===== src/rtl/fbm_pkg.sv =====
// Shared definitions for frame_buffer_manager: statistics counter width,
// the largest supported buffer count and the writer's free-buffer selection.
package fbm_pkg;

    localparam int STATS_W         = 16;
    localparam int MAX_NUM_BUFFERS = 16;

    // Next buffer for the writer after finishing a frame in buffer wr.
    // The following buffer is used unless the reader holds it; then the
    // writer skips one further. With at least three buffers the result is
    // never wr and never rd.
    function automatic int unsigned next_free_idx(input int unsigned wr,
                                                  input int unsigned rd,
                                                  input int unsigned n);
        int unsigned n1;
        n1 = (wr + 1) % n;
        if (n1 == rd) begin
            n1 = (wr + 2) % n;
        end
        return n1;
    endfunction

endpackage


===== src/rtl/frame_buffer_manager.sv =====
// Tear-free N-buffer frame store controller.
// Tracks the buffer being written, the buffer being scanned out and the
// newest complete frame. The writer never targets the reader's buffer; the
// reader picks up the newest complete frame at each of its frame starts.
// Optional feature macro: FRAME_BUFFER_MANAGER_STATS_EN enables the
// drop_count / repeat_count statistics; otherwise both ports read 0.
//
// Event semantics: wr_finish and rd_start are single-cycle events with no
// backpressure. Every high cycle is one event and is accepted in that
// cycle; all outputs reflect it on the following cycle.
module frame_buffer_manager
    import fbm_pkg::*;
#(
    parameter int NUM_BUFFERS = 3,
    parameter int BUFFER_SIZE = 1 << 23,
    parameter int ADDR_WIDTH  = 32,
    localparam int IDX_W      = $clog2(NUM_BUFFERS)
) (
    input  logic                  clk,
    input  logic                  reset,
    input  logic [ADDR_WIDTH-1:0] base_address,
    input  logic                  wr_finish,
    input  logic                  rd_start,
    output logic [ADDR_WIDTH-1:0] wr_address,
    output logic [ADDR_WIDTH-1:0] rd_address,
    output logic                  rd_valid,
    output logic [IDX_W-1:0]      wr_idx,
    output logic [IDX_W-1:0]      rd_idx,
    output logic [STATS_W-1:0]    drop_count,
    output logic [STATS_W-1:0]    repeat_count
);

    logic [IDX_W-1:0] latest_idx;
    logic             latest_new;

    logic [IDX_W-1:0] nxt_wr_idx;
    logic [IDX_W-1:0] nxt_rd_idx;
    logic [IDX_W-1:0] nxt_latest_idx;
    logic             nxt_latest_new;
    logic             nxt_rd_valid;

    // Start address of buffer idx; the multiply is by a constant.
    function automatic logic [ADDR_WIDTH-1:0] addr_of(input logic [ADDR_WIDTH-1:0] base,
                                                      input logic [IDX_W-1:0]      idx);
        return base + ADDR_WIDTH'(idx) * ADDR_WIDTH'(BUFFER_SIZE);
    endfunction

    // Next-state selection for the buffer indices and the latest-frame flag.
    always_comb begin
        nxt_wr_idx     = wr_idx;
        nxt_rd_idx     = rd_idx;
        nxt_latest_idx = latest_idx;
        nxt_latest_new = latest_new;
        nxt_rd_valid   = rd_valid;
        if (wr_finish && rd_start) begin
            // Reader takes the just-finished frame; the old reader buffer is
            // released, so the writer simply advances by one.
            nxt_rd_idx     = wr_idx;
            nxt_latest_idx = wr_idx;
            nxt_latest_new = 1'b0;
            nxt_rd_valid   = 1'b1;
            nxt_wr_idx     = IDX_W'((32'(wr_idx) + 32'd1) % 32'(NUM_BUFFERS));
        end else if (wr_finish) begin
            nxt_latest_idx = wr_idx;
            nxt_latest_new = 1'b1;
            nxt_wr_idx     = IDX_W'(next_free_idx(32'(wr_idx), 32'(rd_idx),
                                                  32'(NUM_BUFFERS)));
        end else if (rd_start) begin
            if (latest_new) begin
                nxt_rd_idx     = latest_idx;
                nxt_latest_new = 1'b0;
                nxt_rd_valid   = 1'b1;
            end
        end
    end

    // Index, flag and address registers; addresses are computed from the
    // next indices so they line up with the index outputs.
    always_ff @(posedge clk) begin
        if (reset) begin
            wr_idx     <= '0;
            rd_idx     <= IDX_W'(NUM_BUFFERS - 1);
            latest_idx <= '0;
            latest_new <= 1'b0;
            rd_valid   <= 1'b0;
            wr_address <= base_address;
            rd_address <= addr_of(base_address, IDX_W'(NUM_BUFFERS - 1));
        end else begin
            wr_idx     <= nxt_wr_idx;
            rd_idx     <= nxt_rd_idx;
            latest_idx <= nxt_latest_idx;
            latest_new <= nxt_latest_new;
            rd_valid   <= nxt_rd_valid;
            wr_address <= addr_of(base_address, nxt_wr_idx);
            rd_address <= addr_of(base_address, nxt_rd_idx);
        end
    end

`ifdef FRAME_BUFFER_MANAGER_STATS_EN
    logic               drop_inc;
    logic               repeat_inc;
    logic [STATS_W-1:0] drop_q;
    logic [STATS_W-1:0] repeat_q;

    // A finished frame is dropped when the previous one was never shown;
    // a reader start without a new frame repeats the current one.
    assign drop_inc   = wr_finish & latest_new;
    assign repeat_inc = rd_start & ~wr_finish & ~latest_new;

    // Saturating statistics counters.
    always_ff @(posedge clk) begin
        if (reset) begin
            drop_q   <= '0;
            repeat_q <= '0;
        end else begin
            if (drop_inc && (drop_q != '1)) begin
                drop_q <= drop_q + 1'b1;
            end
            if (repeat_inc && (repeat_q != '1)) begin
                repeat_q <= repeat_q + 1'b1;
            end
        end
    end

    assign drop_count   = drop_q;
    assign repeat_count = repeat_q;
`else
    assign drop_count   = '0;
    assign repeat_count = '0;
`endif

endmodule


===== config.mk =====
export PLATFORM = asap7
export DESIGN_NAME = frame_buffer_manager
export DESIGN_NICKNAME = d
export VERILOG_FILES = /design/src/rtl/fbm_pkg.sv /design/src/rtl/frame_buffer_manager.sv
export SDC_FILE = /design/constraint.sdc
export NUM_CORES = 1
export LEC_CHECK = 0
export BUFFER_PORTS_ARGS = -buffer_cell BUFx3_ASAP7_75t_R
export CAP_MARGIN = 10
export CORE_UTILIZATION = 45
export CORNER = TC
export CTS_BUF_LIST = BUFx16f_ASAP7_75t_R
export DETAILED_ROUTE_END_ITERATION = 16
export GPL_TIMING_DRIVEN = 0
export PLACE_DENSITY = 0.81
export SYNTH_ARGS = -nofsm -noshare
export SYNTH_HDL_FRONTEND = slang
export SYNTH_SLANG_ARGS = --single-unit

===== constraint.sdc =====
# times in ps, capacitances in fF
create_clock -name clk -period 627 [get_ports clk]
set_input_delay 125.4 -clock clk [delete_from_list [all_inputs] [get_ports clk]]
set_output_delay 125.4 -clock clk [all_outputs]
set_load 2 [all_outputs]

===== asap7_excerpts/config.mk =====
# Excerpt of asap7/config.mk
# A value set with ?= is a default, which the design's own settings replace.
export DONT_USE_CELLS          = *x1p*_ASAP7* *xp*_ASAP7*
export DONT_USE_CELLS          += SDF* ICG*
export IO_PLACER_H             ?= M4
export IO_PLACER_V             ?= M5
export MIN_ROUTING_LAYER       ?= M2
export MIN_CLK_ROUTING_LAYER   ?= M4
export MAX_ROUTING_LAYER       ?= M7

===== asap7_excerpts/tech.lef =====
# Excerpt of asap7/lef/asap7_tech_1x_201209.lef
LAYER M1
  TYPE ROUTING ;
  DIRECTION VERTICAL ;
  PITCH 0.036 ;
  WIDTH 0.018 ;
END M1
LAYER M2
  TYPE ROUTING ;
  DIRECTION HORIZONTAL ;
  WIDTH 0.018 ;
  PITCH 0.045 0.036 ;
END M2
LAYER M3
  TYPE ROUTING ;
  DIRECTION VERTICAL ;
  PITCH 0.036 ;
  WIDTH 0.018 ;
END M3
LAYER M4
  TYPE ROUTING ;
  DIRECTION HORIZONTAL ;
  PITCH 0.048 ;
  WIDTH 0.024 ;
END M4
LAYER M5
  TYPE ROUTING ;
  DIRECTION VERTICAL ;
  PITCH 0.048 ;
  WIDTH 0.024 ;
END M5
LAYER M6
  TYPE ROUTING ;
  DIRECTION HORIZONTAL ;
  PITCH 0.064 ;
  WIDTH 0.032 ;
END M6
LAYER M7
  TYPE ROUTING ;
  DIRECTION VERTICAL ;
  PITCH 0.064 ;
  WIDTH 0.032 ;
  TYPE ROUTING ;
  DIRECTION VERTICAL ;
END M7
# Excerpt of asap7/lef/asap7sc7p5t_28_R_1x_220121a.lef
SITE asap7sc7p5t
  CLASS CORE ;
  SIZE 0.054 BY 0.270 ;
END asap7sc7p5t

===== asap7_excerpts/setRC.tcl =====
# Excerpt of asap7/setRC.tcl
# Resistance in kohm and capacitance in fF, per um of wire. Final timing uses extracted values instead.
set_layer_rc -layer M2 -resistance 4.62311E-02 -capacitance 1.84542E-01
set_layer_rc -layer M3 -resistance 3.63251E-02 -capacitance 1.53955E-01
set_layer_rc -layer M4 -resistance 2.03083E-02 -capacitance 1.89434E-01
set_layer_rc -layer M5 -resistance 1.93005E-02 -capacitance 1.71593E-01
set_layer_rc -layer M6 -resistance 1.18619E-02 -capacitance 1.76146E-01
set_layer_rc -layer M7 -resistance 1.25311E-02 -capacitance 1.47030E-01
set_wire_rc -signal -resistance 3.23151E-02 -capacitance 1.73323E-01
set_wire_rc -clock -resistance 5.13971E-02 -capacitance 1.44549E-01

===== asap7_excerpts/cells.lib =====
/* Excerpt of the cell library that the flow read, with its values unchanged. Cells: for some kinds
   of gate, the type with the most total area after synthesis of run 1. Some cells of the worst
   setup path after layout of run 1 are included. Delay tables are given for some arcs of that path,
   cut to the rows and columns near its slews and loads. Of an arc's conditions, only those that set
   its delay on the path are kept. Further tables are examples, with their first few index points
   only. Units and nominal conditions, the same in each file, are given once. Other cells,
   attributes and tables are omitted. */
/* asap7/lib/NLDM/asap7sc7p5t_AO_RVT_TT_nldm_211120.lib.gz */
library (asap7sc7p5t_AO_RVT_TT_nldm_211120) {
  delay_model : table_lookup;
  capacitive_load_unit (1,ff);
  leakage_power_unit : "1pW";
  time_unit : "1ps";
  voltage_unit : "1V";
  nom_temperature : 25;
  nom_voltage : 0.7;
  operating_conditions (PVT_0P7V_25C) {
    process : 1;
    temperature : 25;
    voltage : 0.7;
  }
  lu_table_template (delay_template_7x7_x1) {
    variable_1 : input_net_transition;
    variable_2 : total_output_net_capacitance;
  }
  cell (AO21x1_ASAP7_75t_R) {
    area : 0.08748;
    pin (Y) {
      direction : output;
      function : "(A1 * A2) + (B)";
      timing () {
        related_pin : "B";
        timing_sense : positive_unate;
        timing_type : combinational;
        when : "(!A1 * A2)";
        cell_fall (delay_template_7x7_x1) {
          index_1 ("5, 10, 20");
          index_2 ("1.44, 2.88");
          values ( \
            "23.8612, 29.1279", \
            "25.1099, 30.3734", \
            "27.6486, 32.9208" \
          );
        }
      }
    }
    pin (A1) {
      direction : input;
      capacitance : 0.556025;
    }
    pin (A2) {
      direction : input;
      capacitance : 0.57002;
    }
    pin (B) {
      direction : input;
      capacitance : 0.570737;
    }
  }
}
/* asap7/lib/NLDM/asap7sc7p5t_INVBUF_RVT_TT_nldm_220122.lib.gz */
library (asap7sc7p5t_INVBUF_RVT_TT_nldm_211120) {
  lu_table_template (delay_template_7x7_x1) {
    variable_1 : input_net_transition;
    variable_2 : total_output_net_capacitance;
  }
  power_lut_template (power_template_7x7_x1) {
    variable_1 : input_transition_time;
    variable_2 : total_output_net_capacitance;
  }
  cell (BUFx2_ASAP7_75t_R) {
    area : 0.0729;
    leakage_power () {
      value : 136.426;
    }
    pin (Y) {
      direction : output;
      function : "A";
      internal_power () {
        related_pin : "A";
        rise_power (power_template_7x7_x1) {
          index_1 ("5, 10, 20");
          index_2 ("1.44, 2.88");
          values ( \
            "0.173793, 0.182104", \
            "0.170148, 0.177769", \
            "0.162561, 0.167426" \
          );
        }
      }
    }
    pin (A) {
      direction : input;
      capacitance : 0.534279;
    }
  }
  cell (BUFx3_ASAP7_75t_R) {
    area : 0.08748;
    pin (Y) {
      direction : output;
      function : "A";
      timing () {
        related_pin : "A";
        timing_sense : positive_unate;
        timing_type : combinational;
        cell_fall (delay_template_7x7_x1) {
          index_1 ("5, 10, 20");
          index_2 ("2.88, 5.76");
          values ( \
            "18.8667, 22.6254", \
            "20.5664, 24.3236", \
            "24.2364, 27.9728" \
          );
        }
      }
    }
    pin (A) {
      direction : input;
      capacitance : 0.62959;
    }
  }
  cell (INVx1_ASAP7_75t_R) {
    area : 0.04374;
    leakage_power () {
      value : 51.1588;
    }
    pin (Y) {
      direction : output;
      function : "!A";
      timing () {
        related_pin : "A";
        timing_sense : negative_unate;
        timing_type : combinational;
        cell_rise (delay_template_7x7_x1) {
          index_1 ("5, 10, 20");
          index_2 ("1.44, 2.88, 5.76");
          values ( \
            "9.84125, 15.5755, 26.9756", \
            "11.6159, 17.3129, 28.738", \
            "15.2686, 21.1646, 32.4575" \
          );
        }
      }
    }
    pin (A) {
      direction : input;
      capacitance : 0.619928;
    }
  }
}
/* asap7/lib/NLDM/asap7sc7p5t_SEQ_RVT_TT_nldm_220123.lib */
library (asap7sc7p5t_SEQ_RVT_TT_nldm_220123) {
  power_lut_template (passive_power_template_7x1) {
    variable_1 : input_transition_time;
  }
  cell (DFFHQNx1_ASAP7_75t_R) {
    area : 0.2916;
    leakage_power () {
      value : 229.737;
    }
    pin (QN) {
      direction : output;
      function : "IQN";
    }
    pin (CLK) {
      direction : input;
      capacitance : 0.474736;
      internal_power () {
        when : "(!D * !QN)";
        fall_power (passive_power_template_7x1) {
          index_1 ("5, 10");
          values ( \
            "0.573837, 0.570405" \
          );
        }
      }
    }
    pin (D) {
      direction : input;
      capacitance : 0.558822;
    }
    ff (IQN,IQNN) {
      clocked_on : "CLK";
      next_state : "!D";
    }
  }
}
/* asap7/lib/NLDM/asap7sc7p5t_SIMPLE_RVT_TT_nldm_211120.lib.gz */
library (asap7sc7p5t_SIMPLE_RVT_TT_nldm_211120) {
  lu_table_template (delay_template_7x7_x1) {
    variable_1 : input_net_transition;
    variable_2 : total_output_net_capacitance;
  }
  cell (AND2x2_ASAP7_75t_R) {
    area : 0.08748;
    pin (Y) {
      direction : output;
      function : "(A * B)";
      timing () {
        related_pin : "B";
        timing_sense : positive_unate;
        timing_type : combinational;
        cell_rise (delay_template_7x7_x1) {
          index_1 ("20, 40, 80, 160");
          index_2 ("1.44, 2.88, 5.76");
          values ( \
            "24.0901, 27.6689, 33.958", \
            "29.1856, 32.8519, 39.2134", \
            "35.9253, 39.6315, 46.0417", \
            "44.7857, 48.6958, 55.1477" \
          );
        }
      }
    }
    pin (A) {
      direction : input;
      capacitance : 0.483326;
    }
    pin (B) {
      direction : input;
      capacitance : 0.526322;
    }
  }
  cell (AND3x1_ASAP7_75t_R) {
    area : 0.08748;
    leakage_power () {
      value : 100.76;
    }
    pin (Y) {
      direction : output;
      function : "(A * B * C)";
    }
    pin (A) {
      direction : input;
      capacitance : 0.589755;
    }
    pin (B) {
      direction : input;
      capacitance : 0.553015;
    }
    pin (C) {
      direction : input;
      capacitance : 0.55229;
    }
  }
  cell (FAx1_ASAP7_75t_R) {
    area : 0.20412;
    pin (CON) {
      direction : output;
      function : "(!A * !B) + (!A * !CI) + (!B * !CI)";
      timing () {
        related_pin : "B";
        timing_sense : negative_unate;
        timing_type : combinational;
        when : "(!A * CI)";
        cell_rise (delay_template_7x7_x1) {
          index_1 ("10, 20");
          index_2 ("1.44, 2.88, 5.76");
          values ( \
            "27.8644, 39.2851, 61.7625", \
            "31.0582, 42.4856, 65.0766" \
          );
        }
      }
    }
    pin (SN) {
      direction : output;
      function : "(A * B * !CI) + (A * !B * CI) + (!A * B * CI) + (!A * !B * !CI)";
    }
    pin (A) {
      direction : input;
      capacitance : 1.82696;
    }
    pin (B) {
      direction : input;
      capacitance : 1.99671;
    }
    pin (CI) {
      direction : input;
      capacitance : 1.49446;
    }
  }
  cell (NAND2x1_ASAP7_75t_R) {
    area : 0.08748;
    pin (Y) {
      direction : output;
      function : "(!A) + (!B)";
      timing () {
        related_pin : "B";
        timing_sense : negative_unate;
        timing_type : combinational;
        cell_fall (delay_template_7x7_x1) {
          index_1 ("20, 40, 80, 160");
          index_2 ("1.44, 2.88");
          values ( \
            "13.1088, 17.7457", \
            "16.8992, 23.1671", \
            "21.3879, 30.0204", \
            "26.6206, 38.4652" \
          );
        }
      }
    }
    pin (A) {
      direction : input;
      capacitance : 0.990183;
    }
    pin (B) {
      direction : input;
      capacitance : 0.990331;
    }
  }
  cell (XOR2x2_ASAP7_75t_R) {
    area : 0.16038;
    leakage_power () {
      value : 239.295;
    }
    pin (Y) {
      direction : output;
      function : "(A * !B) + (!A * B)";
      timing () {
        related_pin : "B";
        timing_sense : positive_unate;
        timing_type : combinational;
        when : "!A";
        cell_rise (delay_template_7x7_x1) {
          index_1 ("5, 10, 20");
          index_2 ("1.44, 2.88");
          values ( \
            "23.0021, 26.8088", \
            "24.182, 27.998", \
            "26.4347, 30.2334" \
          );
        }
      }
    }
    pin (A) {
      direction : input;
      capacitance : 0.920837;
    }
    pin (B) {
      direction : input;
      capacitance : 0.972031;
    }
  }
}

### Yosys cells after proc, flatten, opt, wreduce, memory -nomap -nowiden

Index checks and enable logic that the tools add are counted.
Widths: inputs -> output; s select.

* reduce and logical (&&, ||, !) cells: 7
* add/subtract/negate cells: 5
* muxes and demuxes: 17
* eq/ne operators: 2
* divide/modulo/power cells: 2

Operators with widths (number)
* $add 32x25->32: 2
* $mod 32x2->32 const B: 2
* $mux 32: 2
* $add 32x25->32 const B: 1
* $eq 32x2->1: 1
* $mux 2: 9
* $reduce_bool 2->1: 4
* $mux 1: 6
* $add 2x1->3 const B: 1
* $add 2x2->3 const B: 1
* $reduce_and 3->1: 1
* $ne 2x1->1 const B: 1
* $reduce_or 2->1: 1
* $logic_and 1x1->1: 1

* register bits after elaboration: 72

### Depth between registers and ports, before layout

Gate-level depths: netlist of run 1.

* word-level depth: 8
* gate-level depth with buffers: 10
* gate-level depth less buffers: 9

### Worst setup path before layout of run 1

Ideal clock, no wire load.

* path kind: input to register
* start: in rd_start
* end: reg wr_address[31]
* data arrival time: 369.9 ps
* buffers on the path: 0
* cell stages on the path: 9
* setup slack: 238.9 ps
* cell sequence: INVx1 NAND2x1 MAJx2 OA211x2 AO21x1 FAx1 AND2x2 AND3x1 XOR2x2

* word-level cells in the longest chain between the ends: 4

RTL lines
* start: declaration: line frame_buffer_manager.sv:23 `input logic rd_start,`
* $logic_and 1x1->1: line frame_buffer_manager.sv:55 `if (wr_finish && rd_start) begin`
* $mux 2: line frame_buffer_manager.sv:55
* $add 32x25->32: line frame_buffer_manager.sv:45 `return base + ADDR_WIDTH'(idx) * ADDR_WIDTH'(BUFFER_SIZE);`
* $mux 32: line frame_buffer_manager.sv:80 `if (reset) begin`
* end signal: assignment: line frame_buffer_manager.sv:86 `wr_address <= base_address;`
* end signal: assignment: line frame_buffer_manager.sv:94 `wr_address <= addr_of(base_address, nxt_wr_idx);`
* end: declaration: line frame_buffer_manager.sv:24 `output logic [ADDR_WIDTH-1:0] wr_address,`

No other way between the ends.
A chain may end at the register's enable or synchronous reset.

### Worst setup path after layout of run 1

* start: in rd_start
* end: reg wr_address[29]

The elaborated chain is that of the path after synthesis.

### The excerpt's cells in the synthesized netlist of run 1

Instances and area
* DFFHQNx1: number 49, area 14.288 um^2
* BUFx2: number 58, area 4.228 um^2
* INVx1: number 53, area 2.318 um^2
* XOR2x2: number 10, area 1.604 um^2
* AND3x1: number 13, area 1.137 um^2
* AO21x1: number 10, area 0.875 um^2
* NAND2x1: number 8, area 0.700 um^2
* AND2x2: number 7, area 0.612 um^2
* FAx1: number 2, area 0.408 um^2
* other types (17): number 27, area 3.470 um^2
* total: number 237, area 29.641 um^2

### Slew, load and delay along the final worst setup path of run 1

Extracted parasitics: loads include the wires, and delays are computed at the effective capacitance, not at the whole load.

* path kind: input to register
* arrival at the input port: 125.4 ps

Arc by arc
* BUFx3: pins A to Y, transitions fall to fall, input wire delay 0.0 ps, input transition 0.1 ps, fanout 6, load capacitance 4.62 fF, arc delay 19.2 ps
* INVx1: pins A to Y, transitions fall to rise, input wire delay 0.7 ps, input transition 16.0 ps, fanout 5, load capacitance 4.14 fF, arc delay 24.4 ps
* NAND2x1: pins B to Y, transitions rise to fall, input wire delay 0.3 ps, input transition 40.7 ps, fanout 3, load capacitance 2.22 fF, arc delay 20.3 ps
* MAJx2: pins C to Y, transitions fall to fall, input wire delay 0.1 ps, input transition 24.6 ps, fanout 1, load capacitance 0.63 fF, arc delay 30.8 ps
* OA211x2: pins A2 to Y, transitions fall to fall, input wire delay 0.0 ps, input transition 10.2 ps, fanout 2, load capacitance 1.77 fF, arc delay 33.8 ps
* AO21x1: pins B to Y, transitions fall to fall, input wire delay 0.2 ps, input transition 16.6 ps, fanout 1, load capacitance 2.06 fF, arc delay 29.0 ps
* FAx1: pins B to CON, transitions fall to rise, input wire delay 0.1 ps, input transition 19.7 ps, fanout 3, load capacitance 2.05 fF, arc delay 35.8 ps
* AND2x2: pins B to Y, transitions rise to rise, input wire delay 0.1 ps, input transition 55.9 ps, fanout 5, load capacitance 4.12 fF, arc delay 38.1 ps
* AND3x1: pins B to Y, transitions rise to rise, input wire delay 0.6 ps, input transition 24.8 ps, fanout 1, load capacitance 1.08 fF, arc delay 29.2 ps
* XOR2x2: pins B to Y, transitions rise to rise, input wire delay 0.1 ps, input transition 16.0 ps, fanout 1, load capacitance 0.63 fF, arc delay 23.4 ps

* data arrival time: 411.5 ps
* data required time: 654.0 ps
* setup slack: 242.4 ps

==> results of run 1 <==
[through the flow]
step	worst slack, ps	hold slack, ps	total power, mW	area (um^2)
floorplan	239	65.8	0.134	31.0
finish	242	68.0	0.257	43.8
CTS	243	68.7	0.258	43.8
global placement	197	68.3	0.155	41.7
detailed placement	197	68.4	0.156	41.7
global route	231	71.9	0.263	43.8
[flip-flops by register name, indices dropped and copies added (netlist names)]
| register | cells |
|---|---|
| wr_idx | 2 |
| rd_idx | 2 |
| rd_valid | 1 |
| latest_new | 1 |
| rd_address | 32 |
| wr_address | 9 |
| latest_idx | 2 |
[cell usage in the layout (no fill, tap or decap)]
cell,count
FAx1,2
INVx6,1
OR3x1,1
AO21x1,10
AOI211x1,1
INVx2,1
BUFx2,58
AND4x2,1
INVx3,1
TIELOx1,32
AO221x2,2
XNOR2x2,5
AND3x2,1
AND2x4,1
XNOR2x1,1
OAI21x1,1
INVx1,53
NOR2x1,1
BUFx16f,6
BUFx3,103
OA21x2,1
DFFHQNx1,49
MAJx2,1
AND2x2,7
OA211x2,4
AND3x1,13
BUFx6f,2
OR4x2,2
XOR2x2,10
NAND2x1,8
[routing by layer]
metal	track usage, %	routed length (um)
M5	3.72	51
M2	13.1	181
M3	12.3	229
M4	3.61	91
M6	0	0
M7	0	0
[worst max-delay path, stage by stage]
cell     delay [ps]
BUFx3            19
INVx1            24
NAND2x1          20
MAJx2            31
OA211x2          34
AO21x1           29
FAx1             36
AND2x2           38
AND3x1           29
XOR2x2           23
[synth_stat cells (all sizes together), types with 2 or more instances]
| library cell | instances |
|---|---|
| BUF | 60 |
| INV | 54 |
| DFFHQN | 49 |
| AND3 | 14 |
| AO21 | 10 |
| XOR2 | 10 |
| AND2 | 8 |
| NAND2 | 8 |
| XNOR2 | 6 |
| OA211 | 4 |
| AO221 | 2 |
| FA | 2 |
| OR4 | 2 |
[worst max-delay path by stage]
stage | from | to | cells after the start
finish | rd_start | wr_address[29] | 10
global route | rd_start | wr_address[31] | 10
CTS | rd_start | wr_address[31] | 10
detailed placement | rd_start | wr_address[27] | 10
global placement | rd_start | wr_address[29] | 10
floorplan | rd_start | wr_address[31] | 9
[cell type report]
cell class	count	share of cell area, %
well taps	58	3.86
clock inverters	2	0.399
tie cells	32	3.20
repair buffers	103	20.6
multi-input cells	73	19.2
clock buffers	6	4.39
inverters	54	5.46
flip-flops and latches	49	32.6
plain buffers	60	10.3
[report_power, final]
group	switching, mW	leakage [nW]	internal (mW)
Combinational	0.0231	25.4	0.0292
Sequential	0.00265	11.2	0.0982
Clock	0.0360	3.27	0.0676
[cells by family after synthesis]
kind of cell	count (synthesis)	share of synthesized area, %
xor+xnor	16	8.71
other cells	1	0.148
compound gates	19	6.94
buf+inv	114	23.3
fa+ha+maj	3	1.82
simple gates	35	10.9
flops	49	48.2
==> run_results.csv, run 1 <==
group,metric,value,unit
run_status,status,"finished, final reports clean",
logic_synthesis,ys_seq_area_share,48.2,%
layout,fillers,330,
clock_network,cts_setup_buffers,0,
logic_synthesis,synth_cells,237,
power_and_ir_drop,power.density,5860,nW/um^2
setup_path,crit_type,"in -> reg",
global_routing,grt_max_degree,17,
logic_synthesis,ys_types,26,
sta,hold_viol_final,0,
global_routing,grt_overflow_total,0,
min_path,min-delay-start,"rd_valid",
drt,drtIter0Drc,19,
die,io_pins,137,
drt,dr.pass1.iters,2,
die,dieArea,102,um^2
clock_network,cts_htree_levels,2,
global_routing,grt_pass1_wl,871,um
layout,layout.nets,416,
clock_network,cts_resized,0,
setup_path,reg2reg_setup_slack,288,ps
logic_synthesis,ys.warnings.count,1,
drt,drt_wl_total,553,um
drt,via_count,2027,
setup_path,end_kind,"register",
sta,finalSetupTns,0,ps
layout,insertedDiodeCount,0,
placed_design,place_inst,429,
logic_synthesis,yosys-top-cells-area,"DFFHQNx1 (48%), BUFx2 (14%), INVx1 (7.8%)",
setup_path,rr_worst_depth,9,
logic_synthesis,synth_ff_type,"DFFHQNx1",
clock_network,clkSinkCount,49,
clock_network,cts_tree,"done",
sta,worst_pin_slew,55.9,ps
layout,drive_above_1_share,54.6,%
setup_path,rr_endpoint,"wr_address[29]",
sta,rsz0062_at_grt,"false",
drt,antenna_left,0,
logic_synthesis,synth_top_area_share,48.2,%
clock_network,cts-root-buf,"BUFx16f",
placed_design,place_congestion,0.502,
drt,post-route-drc-count,0,
layout,area_delta_synth_final,47.8,%
logic_synthesis,ys_seq_elements,49,
placed_design,dp_hpwl,495,um
run,maxCapViolCount,0,
logic_synthesis,synth.avg_cell_area,0.125,um^2
setup_path,crit_fanout,6,
layout,fin_util,69.5,%
sta,finalClockSkew,3.05,ps
setup_path,cp_data_required_time,654,ps
die,fp.coreArea,63.0,um^2
layout,final_cells,437,
setup_path,startpoint_type,"primary input",
setup_path,timing.rr.start,"wr_idx[0]",
setup_path,worstPathArrival,412,ps
die,fp.dieH,10.1,um
global_routing,grt_pass1_vias,1998,
layout,multi_input_comb_area,8.40,um^2
clock_network,clkLatencyLatePin,41,ps
clock_network,cts_buffer_depth,2,
placed_design,port_buffers,103,
sta,fmax,2600,MHz
sta,timing.slew.headroom,82.5,%
clock_network,cts_buffers,5,
min_path,hp-class,"reg -> reg",
logic_synthesis,synthArstFlopShare,0,%
sta,min_period_over_period,61.3,%
logic_synthesis,synth_top_area_cell,"DFFHQNx1",
clock_network,clkTransAtPathRegs,12,ps
die,die_w,10.1,um
power_and_ir_drop,leakagePower,39.9,nW
die,rows,29,
sta,setup_viol_count_final,0,
drt,via_per_inst,4.64,
logic_synthesis,syn-cell-area,29.6,um^2
power_and_ir_drop,peakVddDrop,0.00288,V
die,initial_utilization,47.0,%
sta,timing.final.crit_period,385,ps
drt,wire_per_inst,1.27,um
sta,timing.final.max_slew_violations,0,
min_path,hold_end,"rd_valid",
global_routing,track_usage,6.62,%
layout,seq_area,14.3,um^2
min_path,holdPathStages,2,
clock_network,ctsHoldBuffers,0,
Power figures use the tool's default switching activity.
==> inputs of run 2 (changes only) <==
--- a/config.mk
+++ b/config.mk
@@ -5,14 +5,15 @@
 export SDC_FILE = /design/constraint.sdc
 export NUM_CORES = 1
 export LEC_CHECK = 0
+export ABC_AREA = 1
 export BUFFER_PORTS_ARGS = -buffer_cell BUFx3_ASAP7_75t_R
 export CAP_MARGIN = 10
-export CORE_UTILIZATION = 45
+export CORE_UTILIZATION = 41
 export CORNER = TC
 export CTS_BUF_LIST = BUFx16f_ASAP7_75t_R
 export DETAILED_ROUTE_END_ITERATION = 16
 export GPL_TIMING_DRIVEN = 0
-export PLACE_DENSITY = 0.81
+export PLACE_DENSITY = 0.78
 export SYNTH_ARGS = -nofsm -noshare
 export SYNTH_HDL_FRONTEND = slang
 export SYNTH_SLANG_ARGS = --single-unit
==> constraint.sdc (replaced) <==
# times in ps, capacitances in fF
create_clock -name clk -period 310 [get_ports clk]
set_input_delay 62 -clock clk [delete_from_list [all_inputs] [get_ports clk]]
set_output_delay 62 -clock clk [all_outputs]
set_load 2 [all_outputs]
==> run_results.csv, run 2 <==
group,metric,value,unit
drt,drt_wl_total,596,um
setup_path,cp_data_required_time,339,ps
logic_synthesis,synth_ff_type,"DFFHQNx1",
logic_synthesis,synth_common_cells,"INVx1 (58), BUFx2 (55), DFFHQNx1 (49)",
logic_synthesis,syn-cell-area,30.4,um^2
setup_path,path_cells,"INVx3 -> NOR2x2 -> OR4x1 -> AO21x1 -> AND2x4 -> FAx1 -> AND2x4 -> AND3x4 -> NAND2x2 -> NOR2x1 -> XOR2x2",
die,dieArea,113,um^2
run_status,status,"finished, violations left",
setup_path,startpoint_type,"register",
logic_synthesis,synth_most_common_cell,"INVx1",
global_routing,grt_pass1_vias,2075,
clock_network,cts_htree_levels,2,
drt,drtIter0Drc,27,
logic_synthesis,synthArstFlopShare,0,%
setup_path,worstPathArrival,354,ps
sta,setup_ws,-15.4,ps
logic_synthesis,synth_top_area_cell,"DFFHQNx1",
drt,post-route-drc-count,0,
layout,fin_util,64.7,%
placed_design,port_buffers,103,
run_status,violations,"setup timing",
clock_network,clkSinkCount,49,
layout,final_common_cell,"BUFx3",
clock_network,cts_buffers,5,
sta,timing.final.max_slew_violations,0,
global_routing,grt_max_degree,16,
layout,insertedDiodeCount,0,
die,die_w,10.6,um
global_routing,use_m3,12.2,%
setup_path,crit_top_cell,"AND2x4",
logic_synthesis,ys_seq_area_share,47.0,%
clock_network,ctsHoldBuffers,0,
placed_design,dp_slack,-34.8,ps
die,io_pins,137,
setup_path,end_kind,"register",
layout,area_delta_synth_final,52.2,%
power_and_ir_drop,peakVddDrop,0.00595,V
setup_path,crit_path_max_incr_delay,74,ps
drt,via_count,2112,
drt,antenna_left,0,
sta,timing.final.crit_period,325,ps
die,fp.coreArea,71.4,um^2
power_and_ir_drop,power,0.543,mW
logic_synthesis,synth.avg_cell_area,0.124,um^2
setup_path,crit_fanout,4,
die,fp.dieH,10.6,um
drt,via_per_inst,4.57,
sta,setup_viol_count_final,6,
layout,drive_above_1_share,55.3,%
logic_synthesis,synth_cells,246,
clock_network,clkLatencyLatePin,41,ps
logic_synthesis,synth_top_area_share,47.0,%
drt,wire_per_inst,1.29,um
layout,layout.nets,437,
logic_synthesis,ys.warnings.count,1,
layout,regMostFlops,"rd_address",
run,maxCapViolCount,0,
setup_path,crit_type,"reg -> reg",
placed_design,dp_hpwl,517,um
sta,worst_pin_slew,55.7,ps
layout,final_cell_mix,"BUFx3 (113), INVx1 (58), BUFx2 (55)",
layout,final_cells,462,
drt,dr.pass1.iters,2,
sta,min_period_over_period,105,%
sta,fmax,3070,MHz
min_path,hp-class,"in -> reg",
die,initial_utilization,42.5,%
clock_network,cts_tree,"done",
sta,finalClockSkew,2.99,ps
global_routing,grt_pass1_wl,903,um
global_routing,grt_util_m4,3.92,%
logic_synthesis,yosys-top-cells-area,"DFFHQNx1 (47%), BUFx2 (13%), INVx1 (8.3%)",
sta,timing.slew.headroom,82.6,%
layout,largest_register_ffs,32,
global_routing,gr-usage-m2,12.0,%
sta,hold_viol_final,0,
power_and_ir_drop,leakagePower,43.9,nW
clock_network,cts-root-buf,"BUFx16f",
layout,biggestRegsByFlops,"rd_address (32), wr_address (9)",
power_and_ir_drop,power.density,11700,nW/um^2
setup_path,crit_path_top_delay_cell,"DFFHQNx2",
clock_network,clkTransAtPathRegs,13,ps
layout,fillers,400,
placed_design,place_inst,442,
die,rows,31,
logic_synthesis,ys_types,32,
global_routing,track_usage,6.35,%
logic_synthesis,ys_seq_elements,49,
placed_design,place_congestion,0.506,
global_routing,grt_overflow_total,0,
global_routing,grt-busiest-layer,"M3",
sta,rsz0062_at_grt,"true",
clock_network,cts_buffer_depth,2,
## run 2: cell count changes after synthesis, moves of 3 or more
cell / before / now
OA211x2: 4 / 1
INVx2: 0 / 3
NOR2x1: 1 / 11
INVx1: 53 / 58
AND2x4: 1 / 4
XNOR2x2: 5 / 0
AOI21x1: 0 / 5
AND3x1: 13 / 0
BUFx2: 58 / 55
## run 2: logic make-up (layout without fill, tap and decap cells)
| kind of cell | Yosys count | count (layout) | share of synthesized area [%] |
|---|---|---|---|
| buffers and inverters | 120 | 243 | 23.4 |
| adders and majority gates | 2 | 2 | 1.34 |
| and+or+nand+nor | 37 | 37 | 12.8 |
| DFF | 49 | 49 | 47.0 |
| AOI/OAI and AO/OA | 25 | 25 | 8.88 |
| other | 1 | 32 | 0.144 |
| xor gates and xnor gates | 12 | 12 | 6.48 |
## run 2: path summary, 6_finish.rpt
path	from	end	slack (ps)	cells past startpoint
max	wr_idx[0]	wr_address[31]	-15	11
min	base_address[19]	rd_address[19]	22	1
max reg2reg	wr_idx[0]	wr_address[31]	-15	11
min reg2reg	latest_idx[1]	latest_idx[1]	66	2
## run 2: per-layer routing
layer | up-vias | wire length (um)
M1 | 917 | -
M2 | 983 | 196
M3 | 152 | 258
M4 | 60 | 94
M5 | 0 | 47
M6 | 0 | 0
M7 | - | 0
## run 2: worst max-delay path: cells and delay by family (launching register included)
family	cells	cell delay [ps]
AND/OR/NAND/NOR	7	147
flip-flops	1	74
AO/OA/AOI/OAI	1	24
adder cells (fa/ha/maj)	1	23
XOR/XNOR	1	22
buffers and inverters	1	19
## run 2: repair_timing
item / 4_1_cts / 5_1_grt
endpoints found under the setup margin: 7 / 9
setup buffers: 6 / 6
resized for setup: 2 / 4
pin swaps: 6 / 3
gates cloned: 0 / 0
## run 2: power breakdown
group	internal (mW)	switching, mW	leakage, nW	total [mW]
combinational	0.0602	0.0509	29.0	0.111
clock	0.156	0.0719	3.61	0.228
sequential	0.198	0.00535	11.3	0.204
## run 2: per-stage QoR
step | setup TNS, ps | instance area (um^2) | hold WS (ps)
detailed placement | -194 | 42.7 | 65.6
finish | -74.5 | 46.2 | 21.8
floorplan | -45.2 | 31.9 | 51.4
global route | -144 | 46.2 | 20.7
global placement | -162 | 42.7 | 64.8
CTS | -39.2 | 45.6 | 22.7
## run 2: area by class of cell
type	instances	area (um^2)	share of cell area, %
buffer	56	4.16	8.99
clock buffer	7	2.25	4.86
clock inverter	1	0.0437	0.0946
inverter	64	2.96	6.40
multi-input combinational	76	9.13	19.7
sequential	49	14.3	31.0
tap	62	1.81	3.91
tie	32	1.40	3.03
timing repair buffer	115	10.2	22.0
==> inputs of run 3 (changes only) <==
==> constraint.sdc (replaced) <==
# times in ps, capacitances in fF
create_clock -name clk -period 310 [get_ports clk]
set_input_delay 62 -clock clk [delete_from_list [all_inputs] [get_ports clk]]
set_output_delay 62 -clock clk [all_outputs]
set_load 5 [all_outputs]
==> run_results.csv, run 3 (same netlist as run 2, synthesis figures left out) <==
group,metric,value,unit
run,maxCapViolCount,0,
drt,drtIter0Drc,14,
power_and_ir_drop,leakagePower,42.9,nW
setup_path,startpoint_type,"register",
setup_path,rr_worst_depth,11,
placed_design,place_inst,442,
global_routing,grt_max_degree,17,
layout,largest_register_ffs,32,
die,io_pins,137,
clock_network,cts_tree,"done",
drt,antenna_left,0,
drt,via_count,2085,
layout,area_delta_synth_final,50.5,%
min_path,min-delay-start,"base_address[19]",
power_and_ir_drop,power,0.534,mW
sta,hold_viol_final,0,
setup_path,crit_type,"reg -> reg",
clock_network,ctsHoldBuffers,0,
global_routing,track_usage,6.06,%
die,die_w,10.6,um
drt,via_per_inst,4.53,
die,dieArea,113,um^2
sta,timing.final.crit_period,328,ps
layout,final_cell_mix,"BUFx3 (110), INVx1 (58), BUFx2 (55)",
global_routing,grt_pass1_vias,2032,
clock_network,clkTransAtPathRegs,12,ps
drt,wire_per_inst,1.22,um
clock_network,cts_buffer_depth,2,
setup_path,worstPathArrival,357,ps
global_routing,grt_pass1_wl,864,um
layout,drive_above_1_share,55.3,%
layout,biggestRegsByFlops,"rd_address (32), wr_address (9)",
drt,wl_m3,226,um
min_path,hold_end,"rd_address[19]",
sta,min_period_over_period,106,%
clock_network,cts_buffers,5,
clock_network,clkLatencyLatePin,41,ps
setup_path,crit_path_top_delay_cell,"DFFHQNx2",
die,rows,31,
setup_path,crit_fanout,3,
drt,post-route-drc-count,0,
placed_design,dp_slack,-34.2,ps
sta,timing.final.max_slew_violations,0,
sta,setup_viol_count_final,6,
layout,regMostFlops,"rd_address",
setup_path,rr_endpoint,"wr_address[31]",
sta,finalSetupTns,-72.7,ps
drt,dr.pass1.iters,2,
sta,fmax,3050,MHz
clock_network,cts_htree_levels,2,
run_status,status,"finished, violations left",
layout,insertedDiodeCount,0,
placed_design,port_buffers,103,
clock_network,cts-root-buf,"BUFx16f",
die,fp.dieH,10.6,um
die,fp.coreArea,71.4,um^2
sta,timing.slew.headroom,82.6,%
power_and_ir_drop,power.density,11700,nW/um^2
power_and_ir_drop,peakVddDrop,0.00433,V
setup_path,crit_top_cell,"AND2x4",
setup_path,reg2reg_setup_slack,-18,ps
setup_path,path_buf_inv,1,
sta,setup_ws,-17.5,ps
layout,final_common_cell,"BUFx3",
setup_path,cp_data_required_time,339,ps
sta,finalClockSkew,2.66,ps
drt,m4_length,94,um
run_status,violations,"setup timing",
global_routing,grt_overflow_total,0,
sta,rsz0062_at_grt,"true",
drt,routedLengthm2,187,um
layout,final_cells,460,
placed_design,place_congestion,0.507,
min_path,holdPathStages,1,
clock_network,clkSinkCount,49,
setup_path,end_kind,"register",
drt,drt_wl_total,561,um
setup_path,crit_path_max_incr_delay,70,ps
setup_path,path_cells,"INVx3 -> NOR2x2 -> OR4x1 -> AO21x1 -> AND2x4 -> FAx1 -> AND2x4 -> AND3x4 -> NAND2x2 -> NOR2x1 -> XOR2x2",
sta,worst_pin_slew,55.8,ps
placed_design,dp_hpwl,504,um
die,initial_utilization,42.5,%
layout,layout.nets,435,
setup_path,critPathTopFamily,"simple AND/OR/NAND/NOR gates",
min_path,hp-class,"in -> reg",
setup_path,timing.rr.start,"wr_idx[0]",
## run 3: cell types whose count changed in the layout (fill, tap and decap cells not counted), sizes merged
cell	delta
INV	+2
BUF	-4
## run 3: area by class of cell
cell class | count | area, um^2
fill | 370 | 25.7
tap | 62 | 1.81
clock buffer | 5 | 1.60
sequential | 49 | 14.3
multi-input combinational | 76 | 9.19
clock inverter | 3 | 0.262
timing repair buffer | 113 | 10.1
inverter | 64 | 2.95
buffer | 56 | 4.16
tie | 32 | 1.40
## run 3: layer usage
layer  global-route usage (%)  part of all wire (%)
M2                       12.0                    33
M4                       3.52                    17
M7                          0                     0
M3                       11.2                    40
M6                          0                     0
M5                       3.28                   9.3
## run 3: stage by stage
stage | hold WS, ps | area [um^2] | util [%]
2_1_floorplan | 51.4 | 31.9 | -
3_3_place_gp | 64.8 | 42.7 | 59.8
3_5_place_dp | 65.3 | 42.7 | 59.8
4_1_cts | 22.5 | 45.2 | 63.3
5_1_grt | 20.6 | 45.7 | 64.0
6_report | 22.4 | 45.7 | 64.0
## run 3: timing repair
action,in CTS,in global routing
pin swaps,5,9
setup buffers,6,4
gates resized for setup,2,3
setup endpoints to repair,7,9
## run 3: power breakdown
| group | switching [mW] | internal [mW] | total, mW |
|---|---|---|---|
| sequential | 0.00510 | 0.198 | 0.203 |
| clock | 0.0734 | 0.117 | 0.190 |
| combinational | 0.0788 | 0.0615 | 0.140 |
| total | 0.157 | 0.376 | 0.534 |
## run 3: how the worst max path moves through the flow
stage	startpoint	to	cells after the start
global placement	wr_idx[1]	wr_address[31]	11
global route	wr_idx[0]	wr_address[31]	11
detailed placement	wr_idx[1]	wr_address[31]	11
floorplan	wr_idx[1]	wr_address[31]	11
CTS	wr_idx[0]	wr_address[31]	11
finish	wr_idx[0]	wr_address[31]	11
